$ cat src/rtl/dlatch_wr_sched_if.sv
// Requester-side and latch-bank-side signals of the latch write scheduler.
interface dlatch_wr_sched_if #(
  parameter int NREQ  = 4,
  parameter int W     = 8,
  parameter int NWORD = 4,
  parameter int AW    = 2
) ();
  localparam int IW = $clog2(NREQ);

  logic [NREQ-1:0]    req;
  logic [NREQ*AW-1:0] addr;
  logic [NREQ*W-1:0]  data;
  logic [NREQ-1:0]    ack;
  logic               err;
  logic [NWORD-1:0]   lat_en;
  logic [W-1:0]       lat_d;
  logic               busy;
  logic [IW-1:0]      gnt_id;

  // requester side drives requests and observes scheduler outputs
  modport master (
    output req, addr, data,
    input  ack, err, lat_en, lat_d, busy, gnt_id
  );

  // scheduler side
  modport slave (
    input  req, addr, data,
    output ack, err, lat_en, lat_d, busy, gnt_id
  );
endinterface

$ cat src/rtl/dlatch_wr_sched.sv
// Round-robin write scheduler for a bank of level-sensitive latch words.
// Each write runs SETUP -> OPEN (OPEN_CYC cycles) -> HOLD -> ACK so the
// latch enable is only high while lat_d is stable.
module dlatch_wr_sched #(
  parameter int NREQ     = 4,
  parameter int W        = 8,
  parameter int NWORD    = 4,
  parameter int AW       = 2,
  parameter int OPEN_CYC = 1
) (
  input  logic             clk,
  input  logic             rst,
  dlatch_wr_sched_if.slave bus
);
  localparam int IW = $clog2(NREQ);
  localparam int CW = 4;

  typedef enum logic [2:0] {IDLE, SETUP, OPEN, HOLD, ACK} state_t;

  state_t           state;
  logic [IW-1:0]    ptr;
  logic [AW-1:0]    cap_addr;
  logic [CW-1:0]    cnt;

  logic             found;
  logic [IW-1:0]    cand;
  logic [IW-1:0]    pick;
  logic [AW-1:0]    pick_addr;
  logic [W-1:0]     pick_data;
  logic [NWORD-1:0] en_mask;
  logic             addr_ok;

  // first requesting index at or after ptr+1, wrapping
  always_comb begin
    found = 1'b0;
    pick  = '0;
    cand  = '0;
    for (int unsigned i = 1; i <= NREQ; i++) begin
      cand = IW'((32'(ptr) + i) % NREQ);
      if (!found && bus.req[cand]) begin
        found = 1'b1;
        pick  = cand;
      end
    end
  end

  // address/data slice of the selected requester
  always_comb begin
    pick_addr = '0;
    pick_data = '0;
    for (int unsigned j = 0; j < NREQ; j++) begin
      if (pick == IW'(j)) begin
        pick_addr = bus.addr[j*AW +: AW];
        pick_data = bus.data[j*W +: W];
      end
    end
  end

  // one-hot enable for the captured word; all-zero when out of range
  always_comb begin
    en_mask = '0;
    for (int unsigned w = 0; w < NWORD; w++) begin
      if (cap_addr == AW'(w)) en_mask[w] = 1'b1;
    end
  end

  assign addr_ok = |en_mask;

  // write sequencing FSM with registered outputs
  always_ff @(posedge clk or posedge rst) begin
    if (rst) begin
      state      <= IDLE;
      ptr        <= IW'(NREQ - 1);
      cap_addr   <= '0;
      cnt        <= '0;
      bus.ack    <= '0;
      bus.err    <= 1'b0;
      bus.lat_en <= '0;
      bus.lat_d  <= '0;
      bus.busy   <= 1'b0;
      bus.gnt_id <= '0;
    end else begin
      case (state)
        IDLE: begin
          bus.ack <= '0;
          bus.err <= 1'b0;
          if (found) begin
            // lat_d is loaded here so it is stable for the whole write
            cap_addr   <= pick_addr;
            bus.lat_d  <= pick_data;
            bus.gnt_id <= pick;
            bus.busy   <= 1'b1;
            state      <= SETUP;
          end
        end
        SETUP: begin
          bus.lat_en <= en_mask;
          cnt        <= CW'(OPEN_CYC - 1);
          state      <= OPEN;
        end
        OPEN: begin
          if (cnt == '0) begin
            bus.lat_en <= '0;
            state      <= HOLD;
          end else begin
            cnt <= cnt - 1'b1;
          end
        end
        HOLD: begin
          bus.ack <= NREQ'(1) << bus.gnt_id;
          bus.err <= !addr_ok;
          state   <= ACK;
        end
        ACK: begin
          bus.ack  <= '0;
          bus.err  <= 1'b0;
          bus.busy <= 1'b0;
          ptr      <= bus.gnt_id;
          state    <= IDLE;
        end
        default: state <= IDLE;
      endcase
    end
  end
endmodule

$ cat src/flat_wrapper.sv
// flat-port wrapper written by rule: the top's interface ports become plain ports
module dlatch_wr_sched_flat 
#(
  parameter int NREQ     = 4,
  parameter int W        = 8,
  parameter int NWORD    = 4,
  parameter int AW       = 2,
  parameter int OPEN_CYC = 1
)
  (clk, rst, bus_req, bus_addr, bus_data, bus_ack, bus_err, bus_lat_en, bus_lat_d, bus_busy, bus_gnt_id);
  dlatch_wr_sched_if #(.NREQ(NREQ), .W(W), .NWORD(NWORD), .AW(AW)) bus_i ();
  input  logic clk;
  input  logic rst;
  input wire logic [$bits(bus_i.req)-1:0] bus_req;
  input wire logic [$bits(bus_i.addr)-1:0] bus_addr;
  input wire logic [$bits(bus_i.data)-1:0] bus_data;
  output wire logic [$bits(bus_i.ack)-1:0] bus_ack;
  output wire logic [$bits(bus_i.err)-1:0] bus_err;
  output wire logic [$bits(bus_i.lat_en)-1:0] bus_lat_en;
  output wire logic [$bits(bus_i.lat_d)-1:0] bus_lat_d;
  output wire logic [$bits(bus_i.busy)-1:0] bus_busy;
  output wire logic [$bits(bus_i.gnt_id)-1:0] bus_gnt_id;
  assign bus_i.req = bus_req;
  assign bus_i.addr = bus_addr;
  assign bus_i.data = bus_data;
  assign bus_ack = bus_i.ack;
  assign bus_err = bus_i.err;
  assign bus_lat_en = bus_i.lat_en;
  assign bus_lat_d = bus_i.lat_d;
  assign bus_busy = bus_i.busy;
  assign bus_gnt_id = bus_i.gnt_id;
  dlatch_wr_sched #(.NREQ(NREQ), .W(W), .NWORD(NWORD), .AW(AW), .OPEN_CYC(OPEN_CYC)) u_core (.clk(clk), .rst(rst), .bus(bus_i));
endmodule
$ cat config.mk
export PLATFORM = asap7
export DESIGN_NAME = dlatch_wr_sched_flat
export DESIGN_NICKNAME = d
export VERILOG_FILES = /design/src/rtl/dlatch_wr_sched_if.sv /design/src/rtl/dlatch_wr_sched.sv /design/src/flat_wrapper.sv
export SDC_FILE = /design/constraint.sdc
export NUM_CORES = 1
export LEC_CHECK = 0
export ABC_AREA = 1
export BUFFER_PORTS_ARGS = -buffer_cell BUFx2_ASAP7_75t_R
export CAP_MARGIN = 20
export CORE_ASPECT_RATIO = 0.5
export CORE_MARGIN = 2.5
export CORE_UTILIZATION = 57
export CORNER = WC
export DETAILED_ROUTE_END_ITERATION = 8
export MAX_ROUTING_LAYER = M5
export PLACE_DENSITY = 0.85
export SLEW_MARGIN = 10
export SYNTH_ARGS = -nofsm -noshare
export SYNTH_HDL_FRONTEND = slang
export SYNTH_SLANG_ARGS = --single-unit
$ cat constraint.sdc
# times in ps, capacitances in fF
create_clock -name clk -period 1405 [get_ports clk]
set_input_delay 140.5 -clock clk [delete_from_list [all_inputs] [get_ports clk]]
set_output_delay 140.5 -clock clk [all_outputs]
set_load 0.5 [all_outputs]
$ cat asap7_excerpts/config.mk
# From asap7/config.mk (excerpt)
# The design's config.mk overrides what is set with ?=.
export DONT_USE_CELLS          = *x1p*_ASAP7* *xp*_ASAP7*
export DONT_USE_CELLS          += SDF* ICG*
export MIN_ROUTING_LAYER       ?= M2
export MIN_CLK_ROUTING_LAYER   ?= M4
export MAX_ROUTING_LAYER       ?= M7
$ cat asap7_excerpts/tech.lef
# From asap7/lef/asap7_tech_1x_201209.lef (excerpt)
LAYER M1
  TYPE ROUTING ;
  DIRECTION VERTICAL ;
  PITCH 0.036 ;
  WIDTH 0.018 ;
END M1
LAYER M2
  TYPE ROUTING ;
  DIRECTION HORIZONTAL ;
  WIDTH 0.018 ;
  PITCH 0.045 0.036 ;
END M2
LAYER M3
  TYPE ROUTING ;
  DIRECTION VERTICAL ;
  PITCH 0.036 ;
  WIDTH 0.018 ;
END M3
LAYER M4
  TYPE ROUTING ;
  DIRECTION HORIZONTAL ;
  PITCH 0.048 ;
  WIDTH 0.024 ;
END M4
LAYER M5
  TYPE ROUTING ;
  DIRECTION VERTICAL ;
  PITCH 0.048 ;
  WIDTH 0.024 ;
END M5
LAYER M6
  TYPE ROUTING ;
  DIRECTION HORIZONTAL ;
  PITCH 0.064 ;
  WIDTH 0.032 ;
END M6
LAYER M7
  TYPE ROUTING ;
  DIRECTION VERTICAL ;
  PITCH 0.064 ;
  WIDTH 0.032 ;
  TYPE ROUTING ;
  DIRECTION VERTICAL ;
END M7
# From asap7/lef/asap7sc7p5t_28_R_1x_220121a.lef (excerpt)
SITE asap7sc7p5t
  CLASS CORE ;
  SIZE 0.054 BY 0.270 ;
END asap7sc7p5t
$ cat asap7_excerpts/setRC.tcl
# From asap7/setRC.tcl (excerpt)
# kohm/um and fF/um, for estimates until the routed wires are extracted.
set_layer_rc -layer M2 -resistance 4.62311E-02 -capacitance 1.84542E-01
set_layer_rc -layer M3 -resistance 3.63251E-02 -capacitance 1.53955E-01
set_layer_rc -layer M4 -resistance 2.03083E-02 -capacitance 1.89434E-01
set_layer_rc -layer M5 -resistance 1.93005E-02 -capacitance 1.71593E-01
set_layer_rc -layer M6 -resistance 1.18619E-02 -capacitance 1.76146E-01
set_layer_rc -layer M7 -resistance 1.25311E-02 -capacitance 1.47030E-01
set_wire_rc -signal -resistance 3.23151E-02 -capacitance 1.73323E-01
set_wire_rc -clock -resistance 5.13971E-02 -capacitance 1.44549E-01
$ cat asap7_excerpts/cells.lib
/* Excerpt of the cell library that the flow read, with its values unchanged. Cells: for some kinds
   of gate, the type with the most instances after synthesis (run 1). Some cells of the worst setup
   path after synthesis (run 1) are included. Some of that path's arcs have their delay table, with
   only the index points near the path's slews and loads. Where several tables fit an arc's edges,
   the slowest sets its delay; tables that set no delay on this path are left out. Further tables
   are examples, with their first few index points only. Units and nominal conditions, the same in
   each file, are given once. Everything else is left out. */
/* asap7/lib/NLDM/asap7sc7p5t_AO_RVT_SS_nldm_211120.lib.gz */
library (asap7sc7p5t_AO_RVT_SS_nldm_211120) {
  delay_model : table_lookup;
  capacitive_load_unit (1,ff);
  leakage_power_unit : "1pW";
  time_unit : "1ps";
  voltage_unit : "1V";
  nom_temperature : 100;
  nom_voltage : 0.63;
  operating_conditions (PVT_0P63V_100C) {
    process : 1;
    temperature : 100;
    voltage : 0.63;
  }
  lu_table_template (delay_template_7x7_x1) {
    variable_1 : input_net_transition;
    variable_2 : total_output_net_capacitance;
  }
  power_lut_template (power_template_7x7_x1) {
    variable_1 : input_transition_time;
    variable_2 : total_output_net_capacitance;
  }
  cell (AOI21x1_ASAP7_75t_R) {
    area : 0.11664;
    leakage_power () {
      value : 1808.77;
    }
    pin (Y) {
      direction : output;
      function : "(!A1 * !B) + (!A2 * !B)";
      max_capacitance : 23.04;
      timing () {
        related_pin : "A2";
        timing_sense : negative_unate;
        timing_type : combinational;
        cell_rise (delay_template_7x7_x1) {
          index_1 ("20, 40, 80");
          index_2 ("0.36, 0.72");
          values ( \
            "16.424, 18.8221", \
            "19.9613, 22.8421", \
            "24.6821, 28.2825" \
          );
        }
      }
      internal_power () {
        related_pin : "B";
        when : "(!A1 * !A2)";
        rise_power (power_template_7x7_x1) {
          index_1 ("5, 10");
          index_2 ("0.36, 0.72");
          values ( \
            "0.200652, 0.203109", \
            "0.197194, 0.198497" \
          );
        }
      }
    }
    pin (A1) {
      direction : input;
      capacitance : 1.02945;
    }
    pin (A2) {
      direction : input;
      capacitance : 0.885352;
    }
    pin (B) {
      direction : input;
      capacitance : 1.06635;
    }
  }
}
/* asap7/lib/NLDM/asap7sc7p5t_INVBUF_RVT_SS_nldm_220122.lib.gz */
library (asap7sc7p5t_INVBUF_RVT_SS_nldm_211120) {
  lu_table_template (delay_template_7x7_x1) {
    variable_1 : input_net_transition;
    variable_2 : total_output_net_capacitance;
  }
  cell (BUFx2_ASAP7_75t_R) {
    area : 0.0729;
    pin (Y) {
      direction : output;
      function : "A";
      max_capacitance : 92.16;
      timing () {
        related_pin : "A";
        timing_sense : positive_unate;
        timing_type : combinational;
        cell_fall (delay_template_7x7_x1) {
          index_1 ("20, 40");
          index_2 ("2.88, 5.76, 11.52");
          values ( \
            "37.607, 45.5072, 60.0092", \
            "44.6455, 52.5143, 66.8659" \
          );
        }
      }
    }
    pin (A) {
      direction : input;
      capacitance : 0.5065;
    }
  }
  cell (INVx1_ASAP7_75t_R) {
    area : 0.04374;
    leakage_power () {
      value : 707.158;
    }
    pin (Y) {
      direction : output;
      function : "!A";
      max_capacitance : 46.08;
    }
    pin (A) {
      direction : input;
      capacitance : 0.578766;
    }
  }
}
/* asap7/lib/NLDM/asap7sc7p5t_OA_RVT_SS_nldm_211120.lib.gz */
library (asap7sc7p5t_OA_RVT_SS_nldm_211120) {
  lu_table_template (delay_template_7x7_x1) {
    variable_1 : input_net_transition;
    variable_2 : total_output_net_capacitance;
  }
  cell (OAI21x1_ASAP7_75t_R) {
    area : 0.11664;
    leakage_power () {
      value : 1909.21;
    }
    pin (Y) {
      direction : output;
      function : "(!A1 * !A2) + (!B)";
      max_capacitance : 46.08;
      timing () {
        related_pin : "B";
        timing_sense : negative_unate;
        timing_type : combinational;
        when : "(!A1 * A2)";
        cell_fall (delay_template_7x7_x1) {
          index_1 ("20, 40");
          index_2 ("0.72, 1.44, 2.88");
          values ( \
            "16.2831, 19.6217, 26.0018", \
            "21.2404, 25.5968, 32.918" \
          );
        }
      }
    }
    pin (A1) {
      direction : input;
      capacitance : 1.02824;
    }
    pin (A2) {
      direction : input;
      capacitance : 0.874367;
    }
    pin (B) {
      direction : input;
      capacitance : 1.16756;
    }
  }
}
/* asap7/lib/NLDM/asap7sc7p5t_SEQ_RVT_SS_nldm_220123.lib */
library (asap7sc7p5t_SEQ_RVT_SS_nldm_220123) {
  power_lut_template (passive_power_template_7x1) {
    variable_1 : input_transition_time;
  }
  cell (DFFASRHQNx1_ASAP7_75t_R) {
    area : 0.37908;
    leakage_power () {
      value : 4004.39;
    }
    pin (QN) {
      direction : output;
      function : "IQN";
      max_capacitance : 46.08;
    }
    pin (CLK) {
      direction : input;
      capacitance : 0.433982;
      internal_power () {
        when : "(!D * !RESETN * !SETN * !QN)";
        rise_power (passive_power_template_7x1) {
          index_1 ("5, 10");
          values ( \
            "0.212268, 0.210696" \
          );
        }
      }
    }
    pin (D) {
      direction : input;
      capacitance : 0.527811;
    }
    pin (RESETN) {
      direction : input;
      capacitance : 0.704025;
    }
    pin (SETN) {
      direction : input;
      capacitance : 1.02641;
    }
    ff (IQN,IQNN) {
      clear : "!SETN";
      clocked_on : "CLK";
      next_state : "!D";
      preset : "!RESETN";
    }
  }
}
/* asap7/lib/NLDM/asap7sc7p5t_SIMPLE_RVT_SS_nldm_211120.lib.gz */
library (asap7sc7p5t_SIMPLE_RVT_SS_nldm_211120) {
  lu_table_template (delay_template_7x7_x1) {
    variable_1 : input_net_transition;
    variable_2 : total_output_net_capacitance;
  }
  cell (NAND3x1_ASAP7_75t_R) {
    area : 0.16038;
    pin (Y) {
      direction : output;
      function : "(!A) + (!B) + (!C)";
      max_capacitance : 46.08;
      timing () {
        related_pin : "B";
        timing_sense : negative_unate;
        timing_type : combinational;
        cell_rise (delay_template_7x7_x1) {
          index_1 ("20, 40");
          index_2 ("0.72, 1.44");
          values ( \
            "22.8095, 27.6863", \
            "29.8894, 35.0387" \
          );
        }
      }
    }
    pin (A) {
      direction : input;
      capacitance : 1.2053;
    }
    pin (B) {
      direction : input;
      capacitance : 1.17111;
    }
    pin (C) {
      direction : input;
      capacitance : 1.11928;
    }
  }
  cell (NOR2x1_ASAP7_75t_R) {
    area : 0.08748;
    leakage_power () {
      value : 1352.53;
    }
    pin (Y) {
      direction : output;
      function : "(!A * !B)";
      max_capacitance : 46.08;
      timing () {
        related_pin : "B";
        timing_sense : negative_unate;
        timing_type : combinational;
        cell_rise (delay_template_7x7_x1) {
          index_1 ("20, 40");
          index_2 ("1.44, 2.88");
          values ( \
            "21.2471, 30.6211", \
            "26.8619, 36.9603" \
          );
        }
      }
    }
    pin (A) {
      direction : input;
      capacitance : 0.940205;
    }
    pin (B) {
      direction : input;
      capacitance : 0.955654;
    }
  }
}
# Word-level counts from Yosys, hierarchy flattened
# Index checks and enable logic that the tools add are counted.
[word_totals]
reg_bits = 31
in_bits = 46
output_inout_bits = 20
elab_cells = 93
[classes]
addsub = 5
n_lt_le_gt_ge = 4
n_eq_ne = 13
n_shift = 1
muxes = 39
n_reduce_logical = 21
[op_table]
columns = ["op", "n"]
rows = [
  ["$mux 8", 4],
  ["$pmux 4 s2", 3],
  ["$mux 2", 8],
  ["$mux 1", 13],
  ["$lt 2x3->1 const B", 4],
  ["$pmux 3 s4", 1],
  ["$reduce_and 2->1", 5],
  ["$bmux 1 s2", 4],
  ["$eq 2x2->1 const B", 4],
  ["$mux 4", 2],
  ["$eq 3x2->1 const B", 2],
  ["$mux 3", 2],
  ["$reduce_bool 2->1", 3],
  ["$add 2x1->2 const B", 2],
  ["$add 2x2->2 const B", 2],
  ["$eq 2x1->1 const B", 2],
  ["$logic_not 1->1", 4],
  ["$logic_not 2->1", 2],
  ["$logic_not 4->1", 1],
  ["$ne 2x1->1 const B", 2],
  ["$pmux 1 s2", 2],
  ["$reduce_or 4->1", 1],
  ["$shl 1x2->4 const A", 1],
  ["$sub 4x1->4 const B", 1],
  ["6 further kinds", 8],
]

# Longest topological paths before layout
# Gate-level depths: netlist (run 1).
[depth]
word_depth = 18
ltp_mapped = 13
mapped_depth_nobuf = 11

# Worst setup path before layout (run 1)
# Ideal clock, no wire load.
[synth_timing]
path_kind = "input to register"
from = "input port bus_req[1]"
to = "register u_core.bus.lat_d[0] (netlist name)"
setup_time_ps = 36.9
arrival_ps = 464.5
required_ps = 1368.1
setup_slack_ps = 903.6
stages = 11
path_buffers = 1
path_cell_list = "INVx1 NOR2x1 OAI21x1 NAND2x2 INVx1 NAND3x1 OAI21x1 BUFx2 AOI21x1 OAI21x1 AOI21x1"
[synth_between]
elab_chain_cells = 17
elab_cells_between_ends = 31
classes_between = "3 x eq/ne; 20 x mux; 8 x reduce/logical"
[synth_lines]
columns = ["element", "line", "source"]
rows = [
  ["from (decl)", "flat_wrapper.sv:14", "input wire logic [$bits(bus_i.req)-1:0] bus_req;"],
  ["$bmux 1 s2", "dlatch_wr_sched.sv:40", "if (!found && bus.req[cand]) begin"],
  ["$mux 1 (not written as such)", "dlatch_wr_sched.sv:40", ""],
  ["$mux 1", "dlatch_wr_sched.sv:40", ""],
  ["$logic_not 1->1", "dlatch_wr_sched.sv:40", ""],
  ["$logic_and 1x1->1", "dlatch_wr_sched.sv:40", ""],
  ["$mux 1", "dlatch_wr_sched.sv:40", ""],
  ["$logic_not 1->1", "dlatch_wr_sched.sv:40", ""],
  ["$logic_and 1x1->1", "dlatch_wr_sched.sv:40", ""],
  ["$mux 1", "dlatch_wr_sched.sv:40", ""],
  ["$logic_not 1->1", "dlatch_wr_sched.sv:40", ""],
  ["$logic_and 1x1->1", "dlatch_wr_sched.sv:40", ""],
  ["$mux 2", "dlatch_wr_sched.sv:40", ""],
  ["$logic_not 2->1", "dlatch_wr_sched.sv:52", "if (pick == IW'(j)) begin"],
  ["$mux 8 (4 in a row)", "dlatch_wr_sched.sv:52", ""],
]
# Several ways; a longest one is shown, not always the timed one. The select of a mux whose other input is x is not followed.
# A chain may end at the register's enable or synchronous reset.

# Worst setup path in the final report (run 1)
[layout_timing]
from = "register u_core.ptr[0]"
to = "register u_core.cap_addr[1]"
[layout_between]
elab_chain_cells = 18
elab_cells_between_ends = 35
classes_between = "4 x add/sub; 3 x eq/ne; 20 x mux; 8 x reduce/logical"
[layout_lines]
columns = ["element", "line", "source"]
rows = [
  ["from (decl)", "dlatch_wr_sched.sv:21", "logic [IW-1:0] ptr;"],
  ["from (signal assigned)", "dlatch_wr_sched.sv:73", "ptr <= IW'(NREQ - 1);"],
  ["from (signal assigned)", "dlatch_wr_sched.sv:118", "ptr <= bus.gnt_id;"],
  ["$add 2x1->2", "dlatch_wr_sched.sv:39", "cand = IW'((32'(ptr) + i) % NREQ);"],
  ["$bmux 1 s2", "dlatch_wr_sched.sv:40", ""],
  ["$mux 1 (not written as such)", "dlatch_wr_sched.sv:40", ""],
  ["$mux 1", "dlatch_wr_sched.sv:40", ""],
  ["$logic_not 1->1", "dlatch_wr_sched.sv:40", ""],
  ["$logic_and 1x1->1", "dlatch_wr_sched.sv:40", ""],
  ["$mux 1", "dlatch_wr_sched.sv:40", ""],
  ["$logic_not 1->1", "dlatch_wr_sched.sv:40", ""],
  ["$logic_and 1x1->1", "dlatch_wr_sched.sv:40", ""],
  ["$mux 1", "dlatch_wr_sched.sv:40", ""],
  ["$logic_not 1->1", "dlatch_wr_sched.sv:40", ""],
  ["$logic_and 1x1->1", "dlatch_wr_sched.sv:40", ""],
  ["$mux 2", "dlatch_wr_sched.sv:40", ""],
  ["$logic_not 2->1", "dlatch_wr_sched.sv:52", ""],
  ["$mux 2 (4 in a row)", "dlatch_wr_sched.sv:52", ""],
  ["to (signal assigned)", "dlatch_wr_sched.sv:89", "cap_addr <= pick_addr;"],
  ["to (decl)", "dlatch_wr_sched.sv:22", "logic [AW-1:0] cap_addr;"],
]
# Several ways; a longest one is shown, not always the timed one. The select of a mux whose other input is x is not followed.

# The excerpt's cells in the synthesized netlist (run 1)
[synth_cell_usage]
columns = ["cell_type", "n", "area_um2"]
rows = [
  ["INVx1", 70, 3.062],
  ["NOR2x1", 35, 3.062],
  ["AOI21x1", 32, 3.732],
  ["DFFASRHQNx1", 30, 11.372],
  ["OAI21x1", 26, 3.033],
  ["NAND3x1", 13, 2.085],
  ["BUFx2", 10, 0.729],
  ["other types (23)", 81, 8.675],
  ["total", 297, 35.750],
]

# Slew, load and delay along the worst setup path after synthesis (run 1)
# Ideal clock, no wire load.
[synth_path_start]
path_kind = "input to register"
port_arrival_ps = 140.5
[synth_path_arcs]
columns = ["cell_type", "arc", "edge_in_out", "in_slew_ps", "load_fF", "cell_delay_ps", "t_out_ps"]
rows = [
  ["INVx1", "A -> Y", "rise -> fall", 0.0, 2.75, 16.1, 156.6],
  ["NOR2x1", "B -> Y", "fall -> rise", 29.6, 1.94, 27.3, 183.9],
  ["OAI21x1", "A1 -> Y", "rise -> fall", 37.7, 1.73, 23.1, 207.0],
  ["NAND2x2", "A -> Y", "fall -> rise", 34.1, 6.90, 43.4, 250.4],
  ["INVx1", "A -> Y", "rise -> fall", 61.7, 2.02, 32.4, 282.8],
  ["NAND3x1", "B -> Y", "fall -> rise", 34.6, 1.17, 31.1, 314.0],
  ["OAI21x1", "B -> Y", "rise -> fall", 36.1, 1.57, 25.1, 339.0],
  ["BUFx2", "A -> Y", "fall -> fall", 27.7, 10.09, 59.0, 398.1],
  ["AOI21x1", "B -> Y", "fall -> rise", 56.4, 1.03, 30.0, 428.1],
  ["OAI21x1", "A1 -> Y", "rise -> fall", 36.7, 0.88, 18.3, 446.4],
  ["AOI21x1", "A2 -> Y", "fall -> rise", 23.1, 0.53, 18.1, 464.5],
]
[synth_path_end]
arrival_ps = 464.5
required_ps = 1368.1
setup_slack_ps = 903.6

==> flow_metrics.py, run 1 <==
metrics = {
    "global_route": {
        "grt_pass1_vias": 2605,
        "grt.busiest_layer": "M3",
        "grt_use_m2_pct": 10.4,
        "use_m3_pct": 11.3,
        "use_m4_pct": 2.36,
        "grt_use_total_pct": 7.36,
        "overflow": 0,
        "grt_max_degree": 31,
        "grt_pass1_wl_um": 1260,
    },
    "synthesis": {
        "syn_area_um2": 35.8,
        "synth.yosys.seq_area_share_pct": 31.8,
        "avgSynthCellArea_um2": 0.120,
        "synth_top_area_share_pct": 31.8,
        "synth_cells": 297,
        "async_flop_share_pct": 100,
        "ys.flop_type": "DFFASRHQNx1",
        "yosysMostFrequentCell": "INVx1",
        "yosysWarnings": 1,
        "synth_top_cells_by_count": "70 x INVx1, 35 x NOR2x1, 32 x AOI21x1",
        "synth_cell_types": 30,
        "yosys.area.top_type": "DFFASRHQNx1",
        "ys_ff_latch": 30,
        "synth_area_leaders": "DFFASRHQNx1 32%, AOI21x1 10%, INVx1 8.6%, NOR2x1 8.6%, OAI21x1 8.5%",
    },
    "floorplan": {
        "io_pins": 66,
        "dieArea_um2": 172,
        "rows": 20,
        "core_area_um2": 60.1,
        "initial_core_util_pct": 59.5,
        "dieWidth_um": 16.2,
        "die-height_um": 10.6,
    },
    "clock_tree": {
        "clock_sinks": 30,
        "insertion_delay_ps": 78,
        "ctsHoldBuffers": 0,
        "cts_resized": 0,
        "clk_pin_slew_worst_paths_ps": 29,
        "cts-htree-levels": 2,
        "cts_root_buffer": "BUFx4",
        "cts_tree": "done",
        "cts_buffers": 5,
        "clk_path_buf_depth": 2,
        "postCtsSetupBuffers": 0,
    },
    "drt": {
        "routed_wl_um": 772,
        "drt-m2-wl_um": 234,
        "num_vias": 2616,
        "drt-initial-drc-count": 36,
        "wl_m4_um": 83,
        "drc": 0,
        "post_drt_wl_per_cell_um": 1.83,
        "dr_wl_m3_um": 373,
        "firstDrtPassIters": 4,
        "via_per_inst": 6.20,
        "ant_nets": 0,
    },
    "worst_hold_path": {
        "min_path_type": "reg2reg",
    },
    "setup_path": {
        "r2r_start": "u_core.ptr[0]$_DFFE_PP1P_",
        "cp_common_cell": "NAND2x1",
        "crit_slowest_cell": "DFFASRHQNx1",
        "startpoint_type": "flip-flop",
        "cp_data_arrival_time_ps": 835,
        "critPathRequiredTime_ps": 1453,
        "endpoint_kind": "flip-flop",
        "critPathLaunch": "u_core.ptr[0]$_DFFE_PP1P_",
        "crit_chain": "INVx4 -> NAND2x1 -> NAND2x2 -> NOR2x2 -> NAND2x1 -> AND3x1 -> INVx1 -> AND2x2 -> AOI21x1",
        "worstSetupPathType": "reg2reg",
        "cp_max_fo": 15,
        "rr_worst_depth": 9,
        "critical-path-max-stage-delay_ps": 190,
        "reg2reg_setup_slack_ps": 618,
        "r2r-end": "u_core.cap_addr[1]$_DFFE_PP0P_",
        "critPathCapture": "u_core.cap_addr[1]$_DFFE_PP0P_",
    },
    "layout": {
        "fin_area_um2": 42.2,
        "diodes": 0,
        "final_nets": 427,
        "final_cells": 422,
        "area_delta_synth_final_pct": 18.1,
        "final_layout_size_suffix_gt1_share_pct": 23.6,
    },
    "placed_design": {
        "dp_cells": 414,
        "post_dp_cell_area_um2": 41.3,
        "place.gp.congestion": 0.606,
        "io_buffers": 64,
        "hpwl_um": 664,
    },
    "sta": {
        "drv_slew": 0,
        "slew-limit-headroom_pct": 17.6,
        "rsz0062_at_grt": "false",
        "tightestPinTransition_ps": 264,
        "fin_crit_sh_pct": 56.0,
        "fmax_ghz": 1.27,
        "finalHoldViolCount": 0,
        "period_needed_ps": 787,
        "fin_setup_tns_ps": 0,
        "setup_violations": 0,
        "skew_ps": 4.45,
    },
    "run_status": {
        "status": "completed",
    },
    "job": {
        "cap_violations": 0,
    },
}
-- cell usage in the layout, fill, tap and decap left out --
master       synthesis  layout
INVx2                1       2
BUFx4                0       5
BUFx2               10      67
TIELOx1              1       1
INVx1               70      69
INVx4                1       1
NAND2x1             21      21
NOR2x2               2       2
BUFx10               0       1
NOR2x1              35      35
OA21x2               1       1
AO21x1              11      11
NOR3x1              10      10
AOI21x1             32      32
TIEHIx1              1      30
OR3x1                1       1
AO32x1               5       5
BUFx8                0       1
AND2x2               7       7
DFFASRHQNx1         30      30
NAND3x1             13      13
AND4x1               2       2
AO22x1               1       1
OAI21x1             26      26
OR4x1                2       2
AND3x1               2       2
XNOR2x2              1       1
XNOR2x1              1       1
NAND2x2              2       2
-- metrics by stage --
step                      hold WS, ps  setup WS [ps]  util, %
after floorplan                  79.1            904        -
after global placement           82.6            643     68.7
after global routing             86.4            587     70.3
final                            81.6            618     70.3
after detailed placement         83.6            625     68.7
after CTS                        83.4            621     70.3
-- worst min path at each step --
stage	from	to	slack [ps]	depth (start not counted)
after global placement	u_core.bus.lat_en[3]$_DFFE_PP0P_	u_core.bus.lat_en[3]$_DFFE_PP0P_	83	1
after floorplan	u_core.bus.lat_en[2]$_DFFE_PP0P_	u_core.bus.lat_en[2]$_DFFE_PP0P_	79	1
after detailed placement	u_core.bus.lat_en[3]$_DFFE_PP0P_	u_core.bus.lat_en[3]$_DFFE_PP0P_	84	1
after CTS	u_core.bus.lat_en[3]$_DFFE_PP0P_	u_core.bus.lat_en[3]$_DFFE_PP0P_	83	1
final	u_core.bus.lat_en[3]$_DFFE_PP0P_	u_core.bus.lat_en[3]$_DFFE_PP0P_	82	1
after global routing	u_core.bus.lat_en[3]$_DFFE_PP0P_	u_core.bus.lat_en[3]$_DFFE_PP0P_	86	1
-- critical path: cells and delay by family (launching register included) --
family                 cells  cell delay, ps
buffers and inverters      2             195
DFF                        1             190
AOI/OAI and AO/OA          1              19
and+or+nand+nor            6             347
-- cell type report --
type	count	area [um^2]
multi-input combinational	175	19.3
fill	317	17.8
sequential	30	11.4
timing repair buffer	66	4.81
inverter	72	3.22
tie	31	1.36
tap	40	1.17
clock buffer	8	0.962
-- cells by family after synthesis --
kind of cell,count (synthesis),share of synthesized area [%]
flops,30,31.8
other cells,2,0.245
simple gates,97,29.2
compound gates,76,23.9
buf+inv,90,13.9
xor+xnor,2,0.938
-- routing by layer --
metal	share of wire, %	vias to the layer above
M1	-	1054
M2	30	1370
M3	48	137
M4	11	55
M5	10	0
M6	0	0
M7	0	-
-- sequential cells by signal (all words and copies together), names as in the netlist --
| register | flops |
|---|---|
| u_core.bus.lat_d | 8 |
| u_core.bus.ack | 4 |
| u_core.bus.lat_en | 4 |
| u_core.cnt | 4 |
| u_core.state | 3 |
| u_core.bus.gnt_id | 2 |
| u_core.cap_addr | 2 |
| u_core.ptr | 2 |
| u_core.bus.busy | 1 |
Power of run 1 is left out: the tool's default activity adds up to more than one toggle a clock period on the data nets, which glitch-free logic cannot reach.
==> run 2: changes to the inputs <==
- ABC_AREA: 1 -> 0
- CORE_UTILIZATION: 57 -> 49
- PLACE_DENSITY: 0.85 -> 0.78
- clock period: 1405 -> 680 ps (I/O delays scaled with it)
==> flow_metrics.py, run 2 <==
metrics = {
    "setup_path": {
        "cp_max_fo": 15,
        "cp_top_family": "flip-flops",
        "rr_worst_depth": 4,
        "reg2reg_setup_slack_ps": 206,
        "r2r-end": "u_core.bus.lat_d[3]$_DFFE_PP0P_",
        "endpoint_kind": "flip-flop",
        "r2r_start": "u_core.ptr[1]$_DFFE_PP1P_",
        "cp_num_buf_inv": 1,
        "worstSetupPathType": "reg2reg",
        "critical-path-max-stage-delay_ps": 158,
        "cp_data_arrival_time_ps": 523,
        "crit_slowest_cell": "DFFASRHQNx1",
        "crit_chain": "INVx2 -> NAND2x1 -> AO31x2 -> AO22x2",
        "critPathRequiredTime_ps": 730,
        "startpoint_type": "flip-flop",
    },
    "sta": {
        "fin_setup_tns_ps": 0,
        "fmax_ghz": 2.11,
        "drv_slew": 0,
        "tightestPinTransition_ps": 215,
        "period_needed_ps": 474,
        "skew_ps": 5.29,
        "timing.hold.ws_ps": 39.8,
        "setup_violations": 0,
        "slew-limit-headroom_pct": 32.9,
        "finalHoldViolCount": 0,
        "fin_crit_sh_pct": 69.7,
        "rsz0062_at_grt": "false",
    },
    "power": {
        "switchingPower_mw": 0.114,
        "clkPwrFrac_pct": 9.9,
        "seqPwrFrac_pct": 29.2,
        "leakagePower_nw": 388,
        "p_comb_share_pct": 61.0,
        "p_per_area_nw_per_um2": 6820,
        "irDropWorstVdd_uv": 1950,
        "swShare_pct": 41.2,
        "p_int_mw": 0.162,
    },
    "layout": {
        "area_delta_synth_final_pct": 17.4,
        "final_layout_size_suffix_gt1_share_pct": 46.6,
        "largest_reg_flops": 8,
        "fill_cells": 354,
        "diodes": 0,
        "layout_common_cells": "66 x BUFx2, 36 x AND2x2, 30 x DFFASRHQNx1, 30 x TIEHIx1, 29 x INVx1",
        "seq_area_um2": 11.4,
        "final_common_cell": "BUFx2",
        "final_nets": 384,
        "multi_input_area_um2": 19.6,
        "top_register": "u_core.bus.lat_d",
    },
    "job": {
        "cap_violations": 0,
    },
    "floorplan": {
        "rows": 21,
        "dieWidth_um": 16.9,
        "dieArea_um2": 184,
        "die-height_um": 10.9,
        "core_area_um2": 66.7,
        "io_pins": 66,
        "initial_core_util_pct": 51.6,
    },
    "clock_tree": {
        "cts_root_buffer": "BUFx4",
        "insertion_delay_ps": 78,
        "cts-htree-levels": 2,
        "cts_tree": "done",
        "postCtsSetupBuffers": 0,
        "clk_pin_slew_worst_paths_ps": 32,
        "clk_path_buf_depth": 2,
        "cts_resized": 0,
        "clock_sinks": 30,
        "ctsHoldBuffers": 0,
        "cts_buffers": 5,
    },
    "synthesis": {
        "yosys.area.top_type": "DFFASRHQNx1",
        "yosys.area_share.xor_xnor_pct": 0.466,
        "yosys.area_share.simple_pct": 24.5,
        "ys.flop_type": "DFFASRHQNx1",
        "synth-compound-area-share_pct": 31.8,
        "yosysWarnings": 1,
        "synth_cells": 257,
        "synth_comb_area_leader": "compound AO/OA/AOI/OAI gates",
        "ys_ff_latch": 30,
        "synth_fa_ha_area_share_pct": 0,
        "synth.yosys.seq_area_share_pct": 33.0,
        "yosysMostFrequentCell": "AND2x2",
        "synth_area_leaders": "DFFASRHQNx1 33%, AND2x2 9.1%, AO221x1 8.5%, AO31x2 6.8%, AO22x2 4.2%",
        "synth_cell_types": 33,
        "syn_area_um2": 34.4,
        "avgSynthCellArea_um2": 0.134,
        "synth_top_area_share_pct": 33.0,
        "synth_top_cells_by_count": "36 x AND2x2, 30 x DFFASRHQNx1, 30 x INVx1",
        "async_flop_share_pct": 100,
    },
    "global_route": {
        "grt_use_total_pct": 6.87,
        "grt_max_degree": 31,
        "overflow": 0,
        "grt_pass1_vias": 2511,
        "grt_pass1_wl_um": 1270,
    },
    "worst_hold_path": {
        "min_path_type": "in2async",
    },
    "drt": {
        "num_vias": 2729,
        "firstDrtPassIters": 5,
        "post_drt_wl_per_cell_um": 2.16,
        "via_per_inst": 7.16,
        "ant_nets": 0,
        "drc": 0,
        "drt-initial-drc-count": 86,
        "routed_wl_um": 823,
    },
    "placed_design": {
        "io_buffers": 64,
        "place.gp.congestion": 0.597,
        "hpwl_um": 668,
    },
    "run_status": {
        "status": "completed",
    },
}
-- run 2: cell types whose count changed in the layout (fill, tap and decap cells not counted), moves of 9 or more --
| cell | previous run | this run |
|---|---|---|
| AO22x2 | 0 | 10 |
| NAND2x1 | 21 | 10 |
| AND2x2 | 7 | 36 |
| AND3x1 | 2 | 13 |
| OR3x1 | 1 | 10 |
| INVx1 | 69 | 29 |
| OAI21x1 | 26 | 7 |
| NOR3x1 | 10 | 0 |
| AO31x2 | 0 | 10 |
| AOI21x1 | 32 | 12 |
| OR2x2 | 0 | 12 |
| AO221x1 | 0 | 20 |
| NOR2x1 | 35 | 4 |
| NAND3x1 | 13 | 0 |
-- run 2: layout make-up --
class,instances,share of cell area [%]
Timing Repair Buffer,64,11.5
Tap cell,42,3.03
Sequential cell,30,28.1
Clock buffer,7,1.62
Inverter,33,3.72
Tie cell,31,3.35
Clock inverter,1,0.180
Multi-Input combinational cell,173,48.4
-- run 2: how the worst max path moves through the flow --
| stage | to | cells after the start | startpoint | slack [ps] |
|---|---|---|---|---|
| floorplan | u_core.bus.lat_d[0]$_DFFE_PP0P_ | 6 | u_core.ptr[1]$_DFFE_PP1P_ | 308 |
| global placement | u_core.bus.lat_d[5]$_DFFE_PP0P_ | 4 | u_core.ptr[1]$_DFFE_PP1P_ | 222 |
| detailed placement | u_core.bus.lat_d[3]$_DFFE_PP0P_ | 4 | u_core.ptr[1]$_DFFE_PP1P_ | 212 |
| CTS | u_core.bus.lat_d[3]$_DFFE_PP0P_ | 4 | u_core.ptr[1]$_DFFE_PP1P_ | 207 |
| global route | u_core.bus.lat_d[3]$_DFFE_PP0P_ | 4 | u_core.ptr[1]$_DFFE_PP1P_ | 184 |
| finish | u_core.bus.lat_d[3]$_DFFE_PP0P_ | 4 | u_core.ptr[1]$_DFFE_PP1P_ | 206 |
-- run 2: cell families (layout without fill, tap and decap cells) --
group	count (synthesis)	count (layout)
other cells	2	31
simple gates	94	94
compound gates	78	78
xor+xnor	1	1
flops	30	30
buf+inv	52	105
-- run 2: power groups by stage --
| stage | Combinational [mW] | Clock, mW | Sequential, mW |
|---|---|---|---|
| final | 0.168 | 0.0273 | 0.0804 |
| after CTS | 0.169 | 0.0272 | 0.0802 |
| after global placement | 0.165 | 0 | 0.0805 |
| after floorplan | 0.153 | 0 | 0.0756 |
| after detailed placement | 0.168 | 0 | 0.0813 |
| after global routing | 0.177 | 0.0288 | 0.0814 |
-- run 2: per-stage QoR --
step	utilization (%)	setup WS (ps)	power (mW)	area, um^2	std cells
after floorplan	-	308	0.229	35.7	286
after global placement	59.5	222	0.246	39.7	373
after detailed placement	59.5	212	0.249	39.7	373
after CTS	60.6	207	0.276	40.4	381
after global routing	60.6	184	0.287	40.4	381
final	60.6	206	0.276	40.4	381
-- run 2: routing by layer --
metal  vias up  wire (um)  track usage [%]
M6           0          0                -
M1        1030          -                -
M2        1451        267             10.9
M3         196        388             10.2
M5           0         60             2.28
M4          52        107             2.40
M7           -          0                -
Note: power is estimated with default switching activity, not from simulation.
